$ cat config.mk
export PLATFORM = ihp-sg13g2
export DESIGN_NAME = autobox_write_sequencer
export DESIGN_NICKNAME = d
export VERILOG_FILES = /design/src/rtl/g76_video_pkg.sv /design/src/rtl/box_cursor_step.sv /design/src/rtl/autobox_write_sequencer.sv
export SDC_FILE = /design/constraint.sdc
export NUM_CORES = 1
export LEC_CHECK = 0
export BUFFER_PORTS_ARGS = -buffer_cell sg13g2_buf_2
export CORE_ASPECT_RATIO = 1.2
export CORE_MARGIN = 20
export CORE_UTILIZATION = 61
export DETAILED_ROUTE_END_ITERATION = 10
export PLACE_DENSITY_LB_ADDON = 0.05
export RECOVER_POWER = 25
export SLEW_MARGIN = 15
export SYNTH_ARGS = -nofsm -noshare
export SYNTH_HDL_FRONTEND = slang
export SYNTH_SLANG_ARGS = --single-unit
$ cat constraint.sdc
create_clock -name clock -period 3.7 [get_ports clock]
set_input_delay 0.185 -clock clock [delete_from_list [all_inputs] [get_ports clock]]
set_output_delay 0.185 -clock clock [all_outputs]
set_load 0.03 [all_outputs]
$ cat src/rtl/g76_video_pkg.sv
// Shared constants for the video write path: register map, CONTROL bits,
// sequencer states and coordinate widths.
package g76_video_pkg;

  localparam int X_W = 9;
  localparam int Y_W = 8;
  localparam int D_W = 8;

  localparam logic [3:0] REG_X_LOW          = 4'd0;
  localparam logic [3:0] REG_X_HIGH         = 4'd1;
  localparam logic [3:0] REG_Y              = 4'd2;
  localparam logic [3:0] REG_DATA           = 4'd3;
  localparam logic [3:0] REG_BOX_X_START_LO = 4'd4;
  localparam logic [3:0] REG_BOX_X_START_HI = 4'd5;
  localparam logic [3:0] REG_BOX_X_STOP_LO  = 4'd6;
  localparam logic [3:0] REG_BOX_X_STOP_HI  = 4'd7;
  localparam logic [3:0] REG_BOX_Y_START    = 4'd8;
  localparam logic [3:0] REG_BOX_Y_STOP     = 4'd9;
  localparam logic [3:0] REG_CONTROL        = 4'd10;
  localparam logic [3:0] REG_FILL_COLOR     = 4'd11;

  localparam int CTRL_AUTO_ADVANCE   = 0;
  localparam int CTRL_FILL_START     = 1;
  localparam int CTRL_CLEAR_OVERFLOW = 2;

  localparam logic [1:0] ST_IDLE  = 2'd0;
  localparam logic [1:0] ST_PIXEL = 2'd1;
  localparam logic [1:0] ST_FILL  = 2'd2;
  localparam logic [1:0] ST_GAP   = 2'd3;

endpackage

$ cat src/rtl/box_cursor_step.sv
// Raster step inside a box: X runs start..stop, then wraps and Y advances.
// The >= compares collapse a degenerate (stop < start) axis to its start value.
module box_cursor_step #(
  parameter int X_WIDTH = 9,
  parameter int Y_WIDTH = 8
) (
  input  logic [X_WIDTH-1:0] x,
  input  logic [Y_WIDTH-1:0] y,
  input  logic [X_WIDTH-1:0] xStart,
  input  logic [X_WIDTH-1:0] xStop,
  input  logic [Y_WIDTH-1:0] yStart,
  input  logic [Y_WIDTH-1:0] yStop,
  output logic [X_WIDTH-1:0] nextX,
  output logic [Y_WIDTH-1:0] nextY
);

  // next raster position
  always_comb begin
    nextX = x;
    nextY = y;
    if (x >= xStop) begin
      nextX = xStart;
      if (y >= yStop) begin
        nextY = yStart;
      end else begin
        nextY = y + Y_WIDTH'(1);
      end
    end else begin
      nextX = x + X_WIDTH'(1);
      nextY = y;
    end
  end

endmodule

$ cat src/rtl/autobox_write_sequencer.sv
// Turns MCU register writes into memory write handshakes: cursor/box
// auto-advance, a one-deep pending pixel and a hardware rectangle fill.
import g76_video_pkg::*;

module autobox_write_sequencer #(
  parameter int X_WIDTH    = X_W,
  parameter int Y_WIDTH    = Y_W,
  parameter int DATA_WIDTH = D_W
) (
  input  logic                  clock,
  input  logic                  reset,
  input  logic                  regWrite,
  input  logic [3:0]            regSelect,
  input  logic [7:0]            regData,
  output logic [X_WIDTH-1:0]    memoryXCoord,
  output logic [Y_WIDTH-1:0]    memoryYCoord,
  output logic [DATA_WIDTH-1:0] memoryWriteData,
  output logic                  memoryWriteRequest,
  input  logic                  memoryWriteComplete,
  output logic                  busy,
  output logic                  overflow
);

  logic [X_WIDTH-1:0]    cursorX, boxXStart, boxXStop, fX, pendX, curNextX, fillNextX;
  logic [Y_WIDTH-1:0]    cursorY, boxYStart, boxYStop, fY, pendY, curNextY, fillNextY;
  logic [DATA_WIDTH-1:0] fillColor, pendData;
  logic                  autoAdvance, fillGo, fillCont, pendValid;
  logic [1:0]            state;
  logic dataPush, ctrlWrite, pendTake, pushAccept, fillStartReq, fillAccept, fillLaunch;

  box_cursor_step #(.X_WIDTH(X_WIDTH), .Y_WIDTH(Y_WIDTH)) cursorStep (
    .x(cursorX), .y(cursorY), .xStart(boxXStart), .xStop(boxXStop),
    .yStart(boxYStart), .yStop(boxYStop), .nextX(curNextX), .nextY(curNextY)
  );

  box_cursor_step #(.X_WIDTH(X_WIDTH), .Y_WIDTH(Y_WIDTH)) fillStep (
    .x(fX), .y(fY), .xStart(boxXStart), .xStop(boxXStop),
    .yStart(boxYStart), .yStop(boxYStop), .nextX(fillNextX), .nextY(fillNextY)
  );

  // strobe decode; a push is accepted if the pending slot is free or being drained this cycle
  always_comb begin
    dataPush     = regWrite && (regSelect == REG_DATA);
    ctrlWrite    = regWrite && (regSelect == REG_CONTROL);
    pendTake     = (state == ST_IDLE) && pendValid;
    pushAccept   = dataPush && (!pendValid || pendTake);
    fillStartReq = ctrlWrite && regData[CTRL_FILL_START];
    fillAccept   = fillStartReq && (state == ST_IDLE) && !pendValid && !fillGo;
    fillLaunch   = (state == ST_IDLE) && !pendValid && fillGo;
  end

  assign busy = (state != ST_IDLE) || pendValid;

  // register file and cursor
  always_ff @(posedge clock or posedge reset) begin
    if (reset) begin
      cursorX <= '0; cursorY <= '0; boxXStart <= '0; boxXStop <= '0;
      boxYStart <= '0; boxYStop <= '0; autoAdvance <= 1'b0; fillColor <= '0;
    end else if (regWrite) begin
      case (regSelect)
        REG_X_LOW:          cursorX[7:0] <= regData;
        REG_X_HIGH:         cursorX[X_WIDTH-1] <= regData[0];
        REG_Y:              cursorY <= regData;
        REG_DATA: begin
          if (pushAccept && autoAdvance) begin
            cursorX <= curNextX;
            cursorY <= curNextY;
          end
        end
        REG_BOX_X_START_LO: boxXStart[7:0] <= regData;
        REG_BOX_X_START_HI: boxXStart[X_WIDTH-1] <= regData[0];
        REG_BOX_X_STOP_LO:  boxXStop[7:0] <= regData;
        REG_BOX_X_STOP_HI:  boxXStop[X_WIDTH-1] <= regData[0];
        REG_BOX_Y_START:    boxYStart <= regData;
        REG_BOX_Y_STOP:     boxYStop <= regData;
        REG_CONTROL:        autoAdvance <= regData[CTRL_AUTO_ADVANCE];
        REG_FILL_COLOR:     fillColor <= regData;
        default:            ;
      endcase
    end
  end

  // pending pixel slot, fill-start latch and sticky overflow
  always_ff @(posedge clock or posedge reset) begin
    if (reset) begin
      pendValid <= 1'b0; pendX <= '0; pendY <= '0; pendData <= '0;
      fillGo <= 1'b0; overflow <= 1'b0;
    end else begin
      if (pushAccept) begin
        pendValid <= 1'b1;
        pendX     <= cursorX;
        pendY     <= cursorY;
        pendData  <= regData;
      end else if (pendTake) begin
        pendValid <= 1'b0;
      end
      if (fillAccept) begin
        fillGo <= 1'b1;
      end else if (fillLaunch) begin
        fillGo <= 1'b0;
      end
      if ((dataPush && !pushAccept) || (fillStartReq && !fillAccept)) begin
        overflow <= 1'b1;
      end else if (ctrlWrite && regData[CTRL_CLEAR_OVERFLOW]) begin
        overflow <= 1'b0;
      end
    end
  end

  // write handshake sequencer; GAP forces one request-low cycle between writes
  always_ff @(posedge clock or posedge reset) begin
    if (reset) begin
      state <= ST_IDLE; fX <= '0; fY <= '0; fillCont <= 1'b0;
      memoryXCoord <= '0; memoryYCoord <= '0; memoryWriteData <= '0;
      memoryWriteRequest <= 1'b0;
    end else begin
      case (state)
        ST_IDLE: begin
          if (pendTake) begin
            memoryXCoord       <= pendX;
            memoryYCoord       <= pendY;
            memoryWriteData    <= pendData;
            memoryWriteRequest <= 1'b1;
            state              <= ST_PIXEL;
          end else if (fillLaunch) begin
            fX                 <= boxXStart;
            fY                 <= boxYStart;
            memoryXCoord       <= boxXStart;
            memoryYCoord       <= boxYStart;
            memoryWriteData    <= fillColor;
            memoryWriteRequest <= 1'b1;
            state              <= ST_FILL;
          end
        end
        ST_PIXEL: begin
          if (memoryWriteComplete) begin
            memoryWriteRequest <= 1'b0;
            state              <= ST_GAP;
          end
        end
        ST_FILL: begin
          if (memoryWriteComplete) begin
            memoryWriteRequest <= 1'b0;
            state              <= ST_GAP;
            if ((fX >= boxXStop) && (fY >= boxYStop)) begin
              fillCont <= 1'b0;
            end else begin
              fX           <= fillNextX;
              fY           <= fillNextY;
              memoryXCoord <= fillNextX;
              memoryYCoord <= fillNextY;
              fillCont     <= 1'b1;
            end
          end
        end
        ST_GAP: begin
          if (fillCont) begin
            memoryWriteRequest <= 1'b1;
            fillCont           <= 1'b0;
            state              <= ST_FILL;
          end else begin
            state <= ST_IDLE;
          end
        end
        default: begin
          memoryWriteRequest <= 1'b0;
          state              <= ST_IDLE;
        end
      endcase
    end
  end

endmodule

==> impl_metrics.csv, run 1 <==
group,metric,value,unit
outcome,status,"finished, violations left",
outcome,violations,"max-fanout violations",
clock_network,cts-htree-levels,5,
clock_network,cts_sinks,134,
clock_network,numCtsBuffers,49,
yosys,synth_simple_gate_area_share,0.160,
sta,setup_violations,0,
floorplan,die_w,177,um
final_layout,final_cell_mix,"dfrbpq_1, o21ai_1, mux2_1",
yosys,ys_seq_elements,134,
setup_path,critical_path.endpoint_type,"flip-flop",
detailed_routing,routed.top_layer,"Metal5",
clock_network,clk_pin_slew_worst_paths,0.02,ns
floorplan,core-area,21700,um2
sta,post-route-period-util,0.570,
pwr,intPower,4.76,mW
sta,final-hold-violation-count,0,
yosys,netlist.area_leader.share,0.478,
sta,fmaxAchievable,0.474,GHz
detailed_routing,drt-wirelength-per-cell,28.0,um
floorplan,pin_count,44,
global_route,grt_pass1_vias,6361,
sta,tns,0,ns
detailed_routing,vias,6279,
sta,drv_fanout,1,
clock_network,clkLatencyLatePin,0.37,ns
final_layout,drive_gt1_frac,0.106,
sta,maxSlewViolCount,0,
detailed_routing,wl_metal3,12500,um
sta,rsz0062_at_grt,"no",
global_route,grt_pass1_wl,41200,um
final_layout,fin_util,0.708,
clock_network,cts_tree,"built",
hold_path,hold_path.class,"input pin to flip-flop",
detailed_routing,metal4_length,963,um
final_layout,antennaDiodeCount,0,
placed_design,portBuffers,43,
setup_path,cp.buffers_inverters,4,
detailed_routing,dr.pass1.iters,5,
yosys,synthesis.instances,835,
pwr,sw_frac_of_total,0.280,
sta,tightest_slew,0.525,ns
yosys,synthXorXnorAreaFrac,0.0222,
setup_path,cpLargestDelayFamily,"compound AO/OA/AOI/OAI gates",
setup_path,required,3.92,ns
pwr,seqPwrFrac,0.455,
run,maxCapViolCount,0,
global_route,grtUsageTotal,0.0983,
placed_design,place_hpwl,19600,um
yosys,synth.distinct_cells,34,
sta,slew_headroom,0.791,
global_route,antenna_found_initial,0,
detailed_routing,drt_iter0_markers,466,
global_route,grt-ovfl-total,0,
yosys,synth_compound_area_frac,0.153,
yosys,synth_mux_area_frac,0.112,
floorplan,die_y,204,um
setup_path,critical_path_peak_fanout,8,
setup_path,path_cells,"inv_4 -> a221oi_1 -> and2_1 -> a221oi_1 -> a221oi_1 -> nor2_2 -> buf_1 -> buf_1 -> buf_1 -> a21o_1 -> a22oi_1",
pwr,p_comb_frac,0.270,
global_route,grt_max_degree,17,
yosys,synth_comb_area_leader,"simple AND/OR/NAND/NOR gates",
floorplan,rows,42,
sta,setup_slack,1.59,ns
clock_network,clk_path_buf_depth,3,
floorplan,fp.dieArea,36200,um2
pwr,p_leak,513,nW
clock_network,clockRootBuffer,"buf_8",
placed_design,pre_cts_ws,1.62,ns
setup_path,arrival,2.33,ns
final_layout,final_common_cell,"dfrbpq_1",
sta,finalCriticalPeriod,2.11,ns
detailed_routing,vias_per_cell,6.80,
yosys,yosysSeqAreaShare,0.478,
setup_path,path_class,"flip-flop to flip-flop",
clock_network,cts_hold_buf,0,
yosys,avgSynthCellArea,16.5,um2
pwr,p_sw,1.85,mW
setup_path,crit_path_start_kind,"flip-flop",
sta,finalClockSkew,0.00773,ns
detailed_routing,routed_wl,25900,um
clock_network,postCtsResizedCells,0,
pwr,clkPwrFrac,0.275,
yosys,synth_fp_nets,851,
floorplan,start_util,0.633,
detailed_routing,ant_nets,0,
final_layout,synthToLayoutAreaGrowth,11.9,%
yosys,synth_area,13700,um2
detailed_routing,wl_metal2,12400,um
setup_path,slowest_delay,0.36,ns
final_layout,nNetsFinal,935,
pwr,pwr_density_cell,430,nW/um2
placed_design,gp_congestion,0.538,
pwr,irDropWorstVdd,10.8,mV
yosys,yosys-top-cells-area,"dfrbpq_1, mux2_1, o21ai_1",
clock_network,postCtsSetupBuffers,0,
setup_path,slowest_stage,"a221oi_1",
yosys,synth_warnings,1,
floorplan,tap_cells,0,
yosys,synth_area_leader_cell,"dfrbpq_1",
detailed_routing,route.detailed.drc,0,
## layer usage
| layer | global-route usage | up-vias |
|---|---|---|
| Metal1 | - | 3137 |
| Metal2 | 0.228 | 2930 |
| Metal3 | 0.169 | 210 |
| Metal4 | 0.00224 | 2 |
| Metal5 | 0 | - |
## path summary, 6_finish.rpt
path                                      start              end  slack (ns)  depth (start not counted)
worst max-delay path                      fX[6]            fX[3]        1.59                         11
worst min-delay path                 regData[1]     fillColor[1]        0.04                          2
worst max register to register            fX[6]            fX[3]        1.59                         11
worst min register to register  memoryYCoord[6]  memoryYCoord[6]        0.28                          2
max in group asynchronous                 reset  memoryXCoord[0]        2.56                          6
min in group asynchronous                 reset       cursorX[4]        0.17                          2
## registers in the layout (all words and copies together) (netlist names), 2 cells and up
signal and count:
pendX 9, boxYStart 8, cursorY 8, memoryXCoord 9, fillColor 8, pendData 8
fY 8, pendY 8, memoryWriteData 8, fX 9, memoryYCoord 8, boxXStart 9
boxYStop 8, cursorX 9, state 2, boxXStop 9
## logic make-up after synthesis
group           after synthesis
simple gates                263
compound gates              209
buf+inv                     123
xor+xnor                     21
flops                       134
mux                          85
## metrics by stage
step	total power, mW	area, um2	cells	hold WS, ns
final	6.61	15400	923	0.0417
after CTS	6.61	15400	923	0.0186
after detailed placement	4.79	13800	868	0.276
after global placement	4.72	13800	868	0.272
after global routing	6.92	15400	923	0.0300
after floorplan	4.47	13700	835	0.262
## power by group through the flow
stage | sequential [mW] | clock (mW) | combinational, mW
floorplan | 3.00 | 0 | 1.46
global placement | 3.00 | 0 | 1.73
detailed placement | 3.02 | 0 | 1.77
CTS | 3.01 | 1.82 | 1.78
global route | 3.06 | 1.90 | 1.97
finish | 3.01 | 1.81 | 1.79
## synth_stat cells
cell type / number
nor2_1: 56
nand2b_1: 27
and4_1: 1
buf_4: 7
nand3_1: 21
xor2_1: 6
mux2_1: 85
nand4_1: 3
or2_1: 7
xnor2_1: 15
nor2_2: 2
a21oi_2: 3
and2_1: 24
and3_1: 1
buf_1: 39
a21o_1: 10
nand2b_2: 1
nor4_1: 3
nand3b_1: 6
nand2_2: 1
buf_8: 8
nand2_1: 77
a21oi_1: 46
or3_1: 1
nor2b_1: 20
inv_4: 1
inv_1: 47
a221oi_1: 17
nor3_1: 12
inv_2: 1
buf_2: 20
a22oi_1: 33
dfrbpq_1: 134
o21ai_1: 100
## layout make-up
type | count | area [um2]
repair buffers | 107 | 851
clock buffers | 49 | 1500
flip-flops and latches | 134 | 6560
fillers | 976 | 6350
clock inverters | 6 | 32.7
multi-input cells | 578 | 6150
inverters | 49 | 274
Note: power is estimated with default switching activity, not from simulation.
==> run 2: changes to the inputs <==
--- a/config.mk
+++ b/config.mk
@@ -5,6 +5,7 @@
 export SDC_FILE = /design/constraint.sdc
 export NUM_CORES = 1
 export LEC_CHECK = 0
+export ABC_AREA = 1
 export BUFFER_PORTS_ARGS = -buffer_cell sg13g2_buf_2
 export CORE_ASPECT_RATIO = 1.2
 export CORE_MARGIN = 20
==> constraint.sdc (replaced) <==
create_clock -name clock -period 2 [get_ports clock]
set_input_delay 0.1 -clock clock [delete_from_list [all_inputs] [get_ports clock]]
set_output_delay 0.1 -clock clock [all_outputs]
set_load 0.03 [all_outputs]
==> run 2 against run 1 <==
  * The run still ends with max-fanout violations unresolved
  * Core utilization increased by 1.0 points
  * Sequential cell count unchanged
  * Highest routed layer is now Metal4
  * First-iteration DRC count shrank 15%
  * Hold slack got worse by 0.0045 ns
  * Largest power group unchanged
  * Clock-buffer cell count is the same
==> impl_metrics.csv, run 2 <==
group,metric,value,unit
clock_network,cts_tree,"built",
yosys,ys_seq_elements,134,
yosys,synthFlopType,"dfrbpq_1",
pwr,p_comb_frac,0.286,
setup_path,path_class,"flip-flop to flip-flop",
final_layout,synthToLayoutAreaGrowth,15.1,%
yosys,yosysMostFrequentCell,"nand2_1",
sta,tightest_slew,0.404,ns
clock_network,clk_pin_slew_worst_paths,0.02,ns
sta,post-route-period-util,0.866,
setup_path,required,2.23,ns
pwr,clkPwrFrac,0.273,
global_route,grt_pass1_vias,6752,
detailed_routing,route.detailed.drc,0,
sta,rsz0062_at_grt,"no",
hold_path,hold_path.class,"input pin to flip-flop",
yosys,yosysSeqAreaShare,0.470,
placed_design,pre_cts_ws,0.275,ns
floorplan,pin_count,44,
sta,setup_slack,0.267,ns
yosys,synth_warnings,1,
global_route,grt_max_degree,17,
sta,fmaxAchievable,0.577,GHz
setup_path,slowest_stage,"buf_1",
yosys,avgSynthCellArea,14.0,um2
detailed_routing,drt-wirelength-per-cell,24.0,um
pwr,sw_frac_of_total,0.300,
yosys,synth_area,14000,um2
yosys,synth_area_leader_cell,"dfrbpq_1",
clock_network,clkLatencyLatePin,0.36,ns
setup_path,critical_path.endpoint_type,"flip-flop",
clock_network,cts-htree-levels,5,
clock_network,cts_hold_buf,11,
setup_path,arrival,1.97,ns
clock_network,clk_path_buf_depth,3,
setup_path,cpMostUsedCell,"nand2_2",
floorplan,die_y,206,um
pwr,p_sw,3.67,mW
detailed_routing,vias,6940,
pwr,intPower,8.56,mW
outcome,violations,"max-fanout violations",
outcome,status,"finished, violations left",
global_route,grt-ovfl-total,0,
pwr,irDropWorstVdd,9.85,mV
run,maxCapViolCount,0,
sta,tns,0,ns
sta,drv_fanout,1,
placed_design,place_hpwl,21200,um
detailed_routing,drt_iter0_markers,394,
sta,fin_hold_ws,0.0372,ns
final_layout,drive_gt1_frac,0.127,
yosys,synth_common_cells,"nand2_1, dfrbpq_1, o21ai_1",
global_route,antenna_found_initial,0,
floorplan,rows,43,
final_layout,antennaDiodeCount,0,
sta,setup_violations,0,
placed_design,portBuffers,43,
detailed_routing,ant_nets,0,
pwr,pwr_density_cell,760,nW/um2
final_layout,nNetsFinal,1152,
clock_network,cts_sinks,134,
detailed_routing,metal4_length,1630,um
final_layout,final_common_cell,"nand2_1",
setup_path,cp.buffers_inverters,3,
yosys,synthesis.instances,996,
yosys,netlist.area_leader.share,0.470,
clock_network,postCtsSetupBuffers,0,
pwr,p_leak,499,nW
floorplan,tap_cells,0,
setup_path,cpLargestDelayFamily,"simple AND/OR/NAND/NOR gates",
placed_design,gp_congestion,0.498,
sta,maxSlewViolCount,0,
floorplan,core-area,22400,um2
sta,final-hold-violation-count,0,
clock_network,clockRootBuffer,"buf_8",
global_route,grtUsageTotal,0.103,
detailed_routing,routed_wl,27400,um
clock_network,postCtsResizedCells,0,
sta,finalCriticalPeriod,1.73,ns
yosys,yosys-top-cells-area,"dfrbpq_1, nand2_1, o21ai_1",
detailed_routing,wl_metal2,13800,um
global_route,grt_pass1_wl,43000,um
floorplan,fp.dieArea,36700,um2
clock_network,numCtsBuffers,49,
detailed_routing,wl_metal3,11900,um
final_layout,final_cell_mix,"nand2_1, dfrbpq_1, o21ai_1",
yosys,synth_fp_nets,1012,
setup_path,slowest_delay,0.23,ns
sta,finalClockSkew,0.00844,ns
pwr,seqPwrFrac,0.440,
yosys,synth.distinct_cells,29,
setup_path,path_cells,"inv_2 -> nand2_1 -> nand2_2 -> nand2_2 -> nand2_2 -> nand2_1 -> nand2_1 -> nand2_2 -> nand2_2 -> nand2_2 -> nand2_2 -> nand2_2 -> nand2_2 -> nand2_2 -> nand2_2 -> nand2_2 -> inv_8 -> buf_1 -> a21oi_2",
sta,slew_headroom,0.839,
floorplan,start_util,0.624,
setup_path,crit_path_start_kind,"flip-flop",
floorplan,die_w,178,um
detailed_routing,vias_per_cell,6.09,
detailed_routing,dr.pass1.iters,4,
setup_path,critical_path_peak_fanout,8,
[run 2: cell types whose count changed after synthesis, sizes merged, moves of 17 or more]
cell	previous run	this run
nand2	78	293
a21oi	49	74
nand3	21	49
nand2b	28	8
a221oi	17	0
inv	49	101
mux2	85	3
buf	74	47
nor2	58	81
[run 2: logic make-up (layout without fill, tap and decap cells)]
logic type,after synthesis,in the layout,share of synthesized area
compound gates,211,211,0.145
mux,3,3,0.00390
buf+inv,148,292,0.0818
simple gates,482,482,0.281
flops,134,134,0.470
xor+xnor,18,18,0.0187
[run 2: per-stage QoR]
step	util	instance area (um2)	power [mW]	std cells
after floorplan	-	14000	8.21	996
final	0.718	16100	12.2	1140
after global placement	0.644	14400	8.87	1074
after detailed placement	0.644	14400	8.93	1074
after global routing	0.718	16100	12.9	1140
after CTS	0.721	16100	12.3	1140
[run 2: path summary, 6_finish.rpt]
path	from	endpoint	slack [ns]	cells after the start
setup / recovery	fX[0]	memoryXCoord[1]	0.27	19
hold / removal	regSelect[2]	cursorX[8]	0.04	4
hold reg to reg	boxXStart[2]	boxXStart[2]	0.29	2
min in group asynchronous	reset	boxXStart[1]	0.51	3
setup reg to reg	fX[0]	memoryXCoord[1]	0.27	19
max in group asynchronous	reset	pendX[7]	0.92	5
[run 2: power by group through the flow]
| stage | Sequential (mW) | Clock (mW) | Combinational (mW) |
|---|---|---|---|
| floorplan | 5.52 | 0 | 2.69 |
| global placement | 5.41 | 0 | 3.47 |
| detailed placement | 5.41 | 0 | 3.51 |
| CTS | 5.40 | 3.36 | 3.56 |
| global route | 5.47 | 3.51 | 3.91 |
| finish | 5.39 | 3.34 | 3.50 |
[run 2: per-layer routing]
layer | global-route usage | part of all wire | vias to the layer above
Metal5 | 0 | 0 | -
Metal3 | 0.161 | 0.44 | 242
Metal2 | 0.256 | 0.50 | 3093
Metal1 | - | - | 3605
Metal4 | 0.00296 | 0.060 | 0
[run 2: worst reg2reg max path: cells and delay by family (launching register included)]
family                 cells  stage delay, ns
DFF                        1            0.21
buffers and inverters      3            0.34
and+or+nand+nor           15            0.97
AOI/OAI and AO/OA          1            0.10
[run 2: final cells by class]
| class | count | area, um2 |
|---|---|---|
| multi-input combinational | 714 | 6260 |
| fill | 1073 | 6310 |
| clock buffer | 49 | 1500 |
| timing repair buffer | 136 | 1120 |
| sequential | 134 | 6560 |
| clock inverter | 6 | 32.7 |
| inverter | 101 | 602 |
==> run 3: changes to the inputs <==
--- a/config.mk
+++ b/config.mk
@@ -11,7 +11,7 @@
 export CORE_MARGIN = 20
 export CORE_UTILIZATION = 61
 export DETAILED_ROUTE_END_ITERATION = 10
-export PLACE_DENSITY_LB_ADDON = 0.05
+export PLACE_DENSITY_LB_ADDON = 0.2
 export RECOVER_POWER = 25
 export SLEW_MARGIN = 15
 export SYNTH_ARGS = -nofsm -noshare
==> run 3 against run 2 <==
  * The run still ends with max-fanout violations unresolved
  * Sequential power about the same
  * Clock power barely moved
  * Critical endpoint is now fX[5]
  * Register-to-register slack got worse by 0.04 ns
  * Total power up 0.51%
  * Clock-buffer cell count is the same
  * Final cell count about the same
  * Non-clock buffer count fell by 1
  * Critical path type unchanged
  * Final area increased by 0.16%
  * Combinational power is 2% higher
  * Clock skew up 0.0044 ns
  * Sequential share of layout area down 0.064 points
==> impl_metrics.csv, run 3 (synthesized netlist as in run 2, its figures left out) <==
group,metric,value,unit
outcome,status,"finished, violations left",
outcome,violations,"max-fanout violations",
setup_path,cpMostUsedCell,"nand2_2",
final_layout,final_cell_mix,"nand2_1, dfrbpq_1, o21ai_1",
clock_network,clockRootBuffer,"buf_8",
setup_path,reg2regPathDepth,18,
sta,rsz0062_at_grt,"no",
floorplan,tap_cells,0,
detailed_routing,ant_nets,0,
global_route,grtUsageTotal,0.104,
pwr,total_power,12.3,mW
setup_path,required,2.24,ns
setup_path,cp.buffers_inverters,3,
floorplan,start_util,0.624,
sta,finalCriticalPeriod,1.77,ns
floorplan,rows,43,
detailed_routing,route.detailed.drc,0,
hold_path,min_from,"regSelect[1]",
final_layout,antennaDiodeCount,0,
floorplan,fp.dieArea,36700,um2
final_layout,final_common_cell,"nand2_1",
clock_network,numCtsBuffers,49,
sta,maxSlewViolCount,0,
setup_path,reg2reg_slack,0.23,ns
setup_path,crit_path_start_kind,"flip-flop",
global_route,antenna_found_initial,0,
clock_network,cts_tree,"built",
global_route,grt_pass1_vias,6873,
detailed_routing,metal4_length,1560,um
detailed_routing,vias_per_cell,6.14,
run,maxCapViolCount,0,
sta,finalClockSkew,0.0128,ns
detailed_routing,dr.pass1.iters,4,
sta,fmaxAchievable,0.564,GHz
setup_path,reg2reg_from,"fY[1]",
detailed_routing,routed_wl,27400,um
hold_path,holdPathEnd,"boxXStart[8]",
floorplan,die_w,178,um
global_route,grt_max_degree,17,
sta,setup_violations,0,
floorplan,pin_count,44,
clock_network,clk_path_buf_depth,3,
setup_path,path_class,"flip-flop to flip-flop",
sta,tns,0,ns
sta,post-route-period-util,0.887,
final_layout,fin_util,0.719,
setup_path,critical_path.endpoint_type,"flip-flop",
setup_path,reg2reg_to,"fX[5]",
setup_path,slowest_delay,0.23,ns
placed_design,portBuffers,43,
placed_design,pre_cts_ws,0.266,ns
placed_design,gp_congestion,0.498,
clock_network,clkLatencyLatePin,0.37,ns
detailed_routing,drt-wirelength-per-cell,24.1,um
final_layout,n_fill_cell,1066,
clock_network,clk_pin_slew_worst_paths,0.02,ns
setup_path,path_cells,"inv_4 -> nand2_2 -> o21ai_1 -> nand2_1 -> nand2_2 -> nand2_2 -> nand2_2 -> nand2_2 -> nand2_2 -> a21oi_2 -> nand2_2 -> nand2_2 -> nand2_2 -> nand2_2 -> buf_2 -> buf_1 -> nand2_1 -> nand2_2",
pwr,pwr_density_cell,763,nW/um2
detailed_routing,vias,6992,
hold_path,hold_path.class,"input pin to flip-flop",
detailed_routing,drt_iter0_markers,432,
setup_path,cpLargestDelayFamily,"simple AND/OR/NAND/NOR gates",
final_layout,nNetsFinal,1151,
floorplan,die_y,206,um
pwr,irDropWorstVdd,28.3,mV
setup_path,startpoint,"fY[1]",
detailed_routing,wl_metal2,14100,um
setup_path,slowest_stage,"dfrbpq_1",
clock_network,cts_sinks,134,
hold_path,holdPathStages,4,
global_route,grt-ovfl-total,0,
placed_design,place_hpwl,21000,um
sta,tightest_slew,0.341,ns
final_layout,drive_gt1_frac,0.152,
setup_path,arrival,2.02,ns
sta,drv_fanout,1,
floorplan,core-area,22400,um2
final_layout,multiInputGateArea,6260,um2
pwr,p_leak,499,nW
setup_path,critical_path_peak_fanout,8,
detailed_routing,wl_metal3,11700,um
final_layout,synthToLayoutAreaGrowth,15.3,%
sta,slew_headroom,0.864,
global_route,grt_pass1_wl,44100,um
clock_network,cts-htree-levels,5,
sta,final-hold-violation-count,0,
final_layout,regArea,6560,um2
sta,setup_slack,0.227,ns
run 3: how the worst max path moves through the flow:
stage | to | depth (start not counted)
6_report | fX[5] | 18
5_1_grt | fX[5] | 18
4_1_cts | fX[5] | 20
3_5_place_dp | fX[5] | 20
3_3_place_gp | memoryYCoord[4] | 20
2_1_floorplan | autoAdvance | 1
run 3: through the flow:
step	hold slack [ns]	area, um2	std cells
2_1_floorplan	0.199	14000	996
3_3_place_gp	0.278	14400	1075
3_5_place_dp	0.282	14400	1075
4_1_cts	0.00390	16100	1139
5_1_grt	0.0183	16100	1139
6_report	0.0239	16100	1139
run 3: report_power, final:
part / switching [mW] / internal, mW
clock network: 0.965 / 2.37
registers: 0.439 / 4.95
logic: 2.28 / 1.28
total: 3.68 / 8.61
run 3: worst register-to-register path, delay by kind of cell, from the launching register on:
family	cells	stage delay, ns
AO/OA/AOI/OAI	2	0.16
buffers and inverters	3	0.39
flip-flops	1	0.23
AND/OR/NAND/NOR	13	0.88
run 3: area by class of cell:
| class | count | share of cell area |
|---|---|---|
| flip-flops and latches | 134 | 0.408 |
| multi-input cells | 714 | 0.389 |
| clock buffers | 49 | 0.0934 |
| repair buffers | 135 | 0.0710 |
| inverters | 101 | 0.0374 |
| clock inverters | 6 | 0.00203 |
run 3: timing repair:
item,4_1_cts,5_1_grt
hold endpoints to repair,17,0
gates resized for setup,0,0
setup buffers,0,0
hold buffers,9,0
run 3: per-layer routing:
layer | part of all wire | GRT usage | vias to the layer above
Metal1 | - | - | 3595
Metal2 | 0.51 | 0.264 | 3147
Metal3 | 0.43 | 0.160 | 243
Metal4 | 0.057 | 0.00395 | 7
Metal5 | 0.0027 | 0 | -
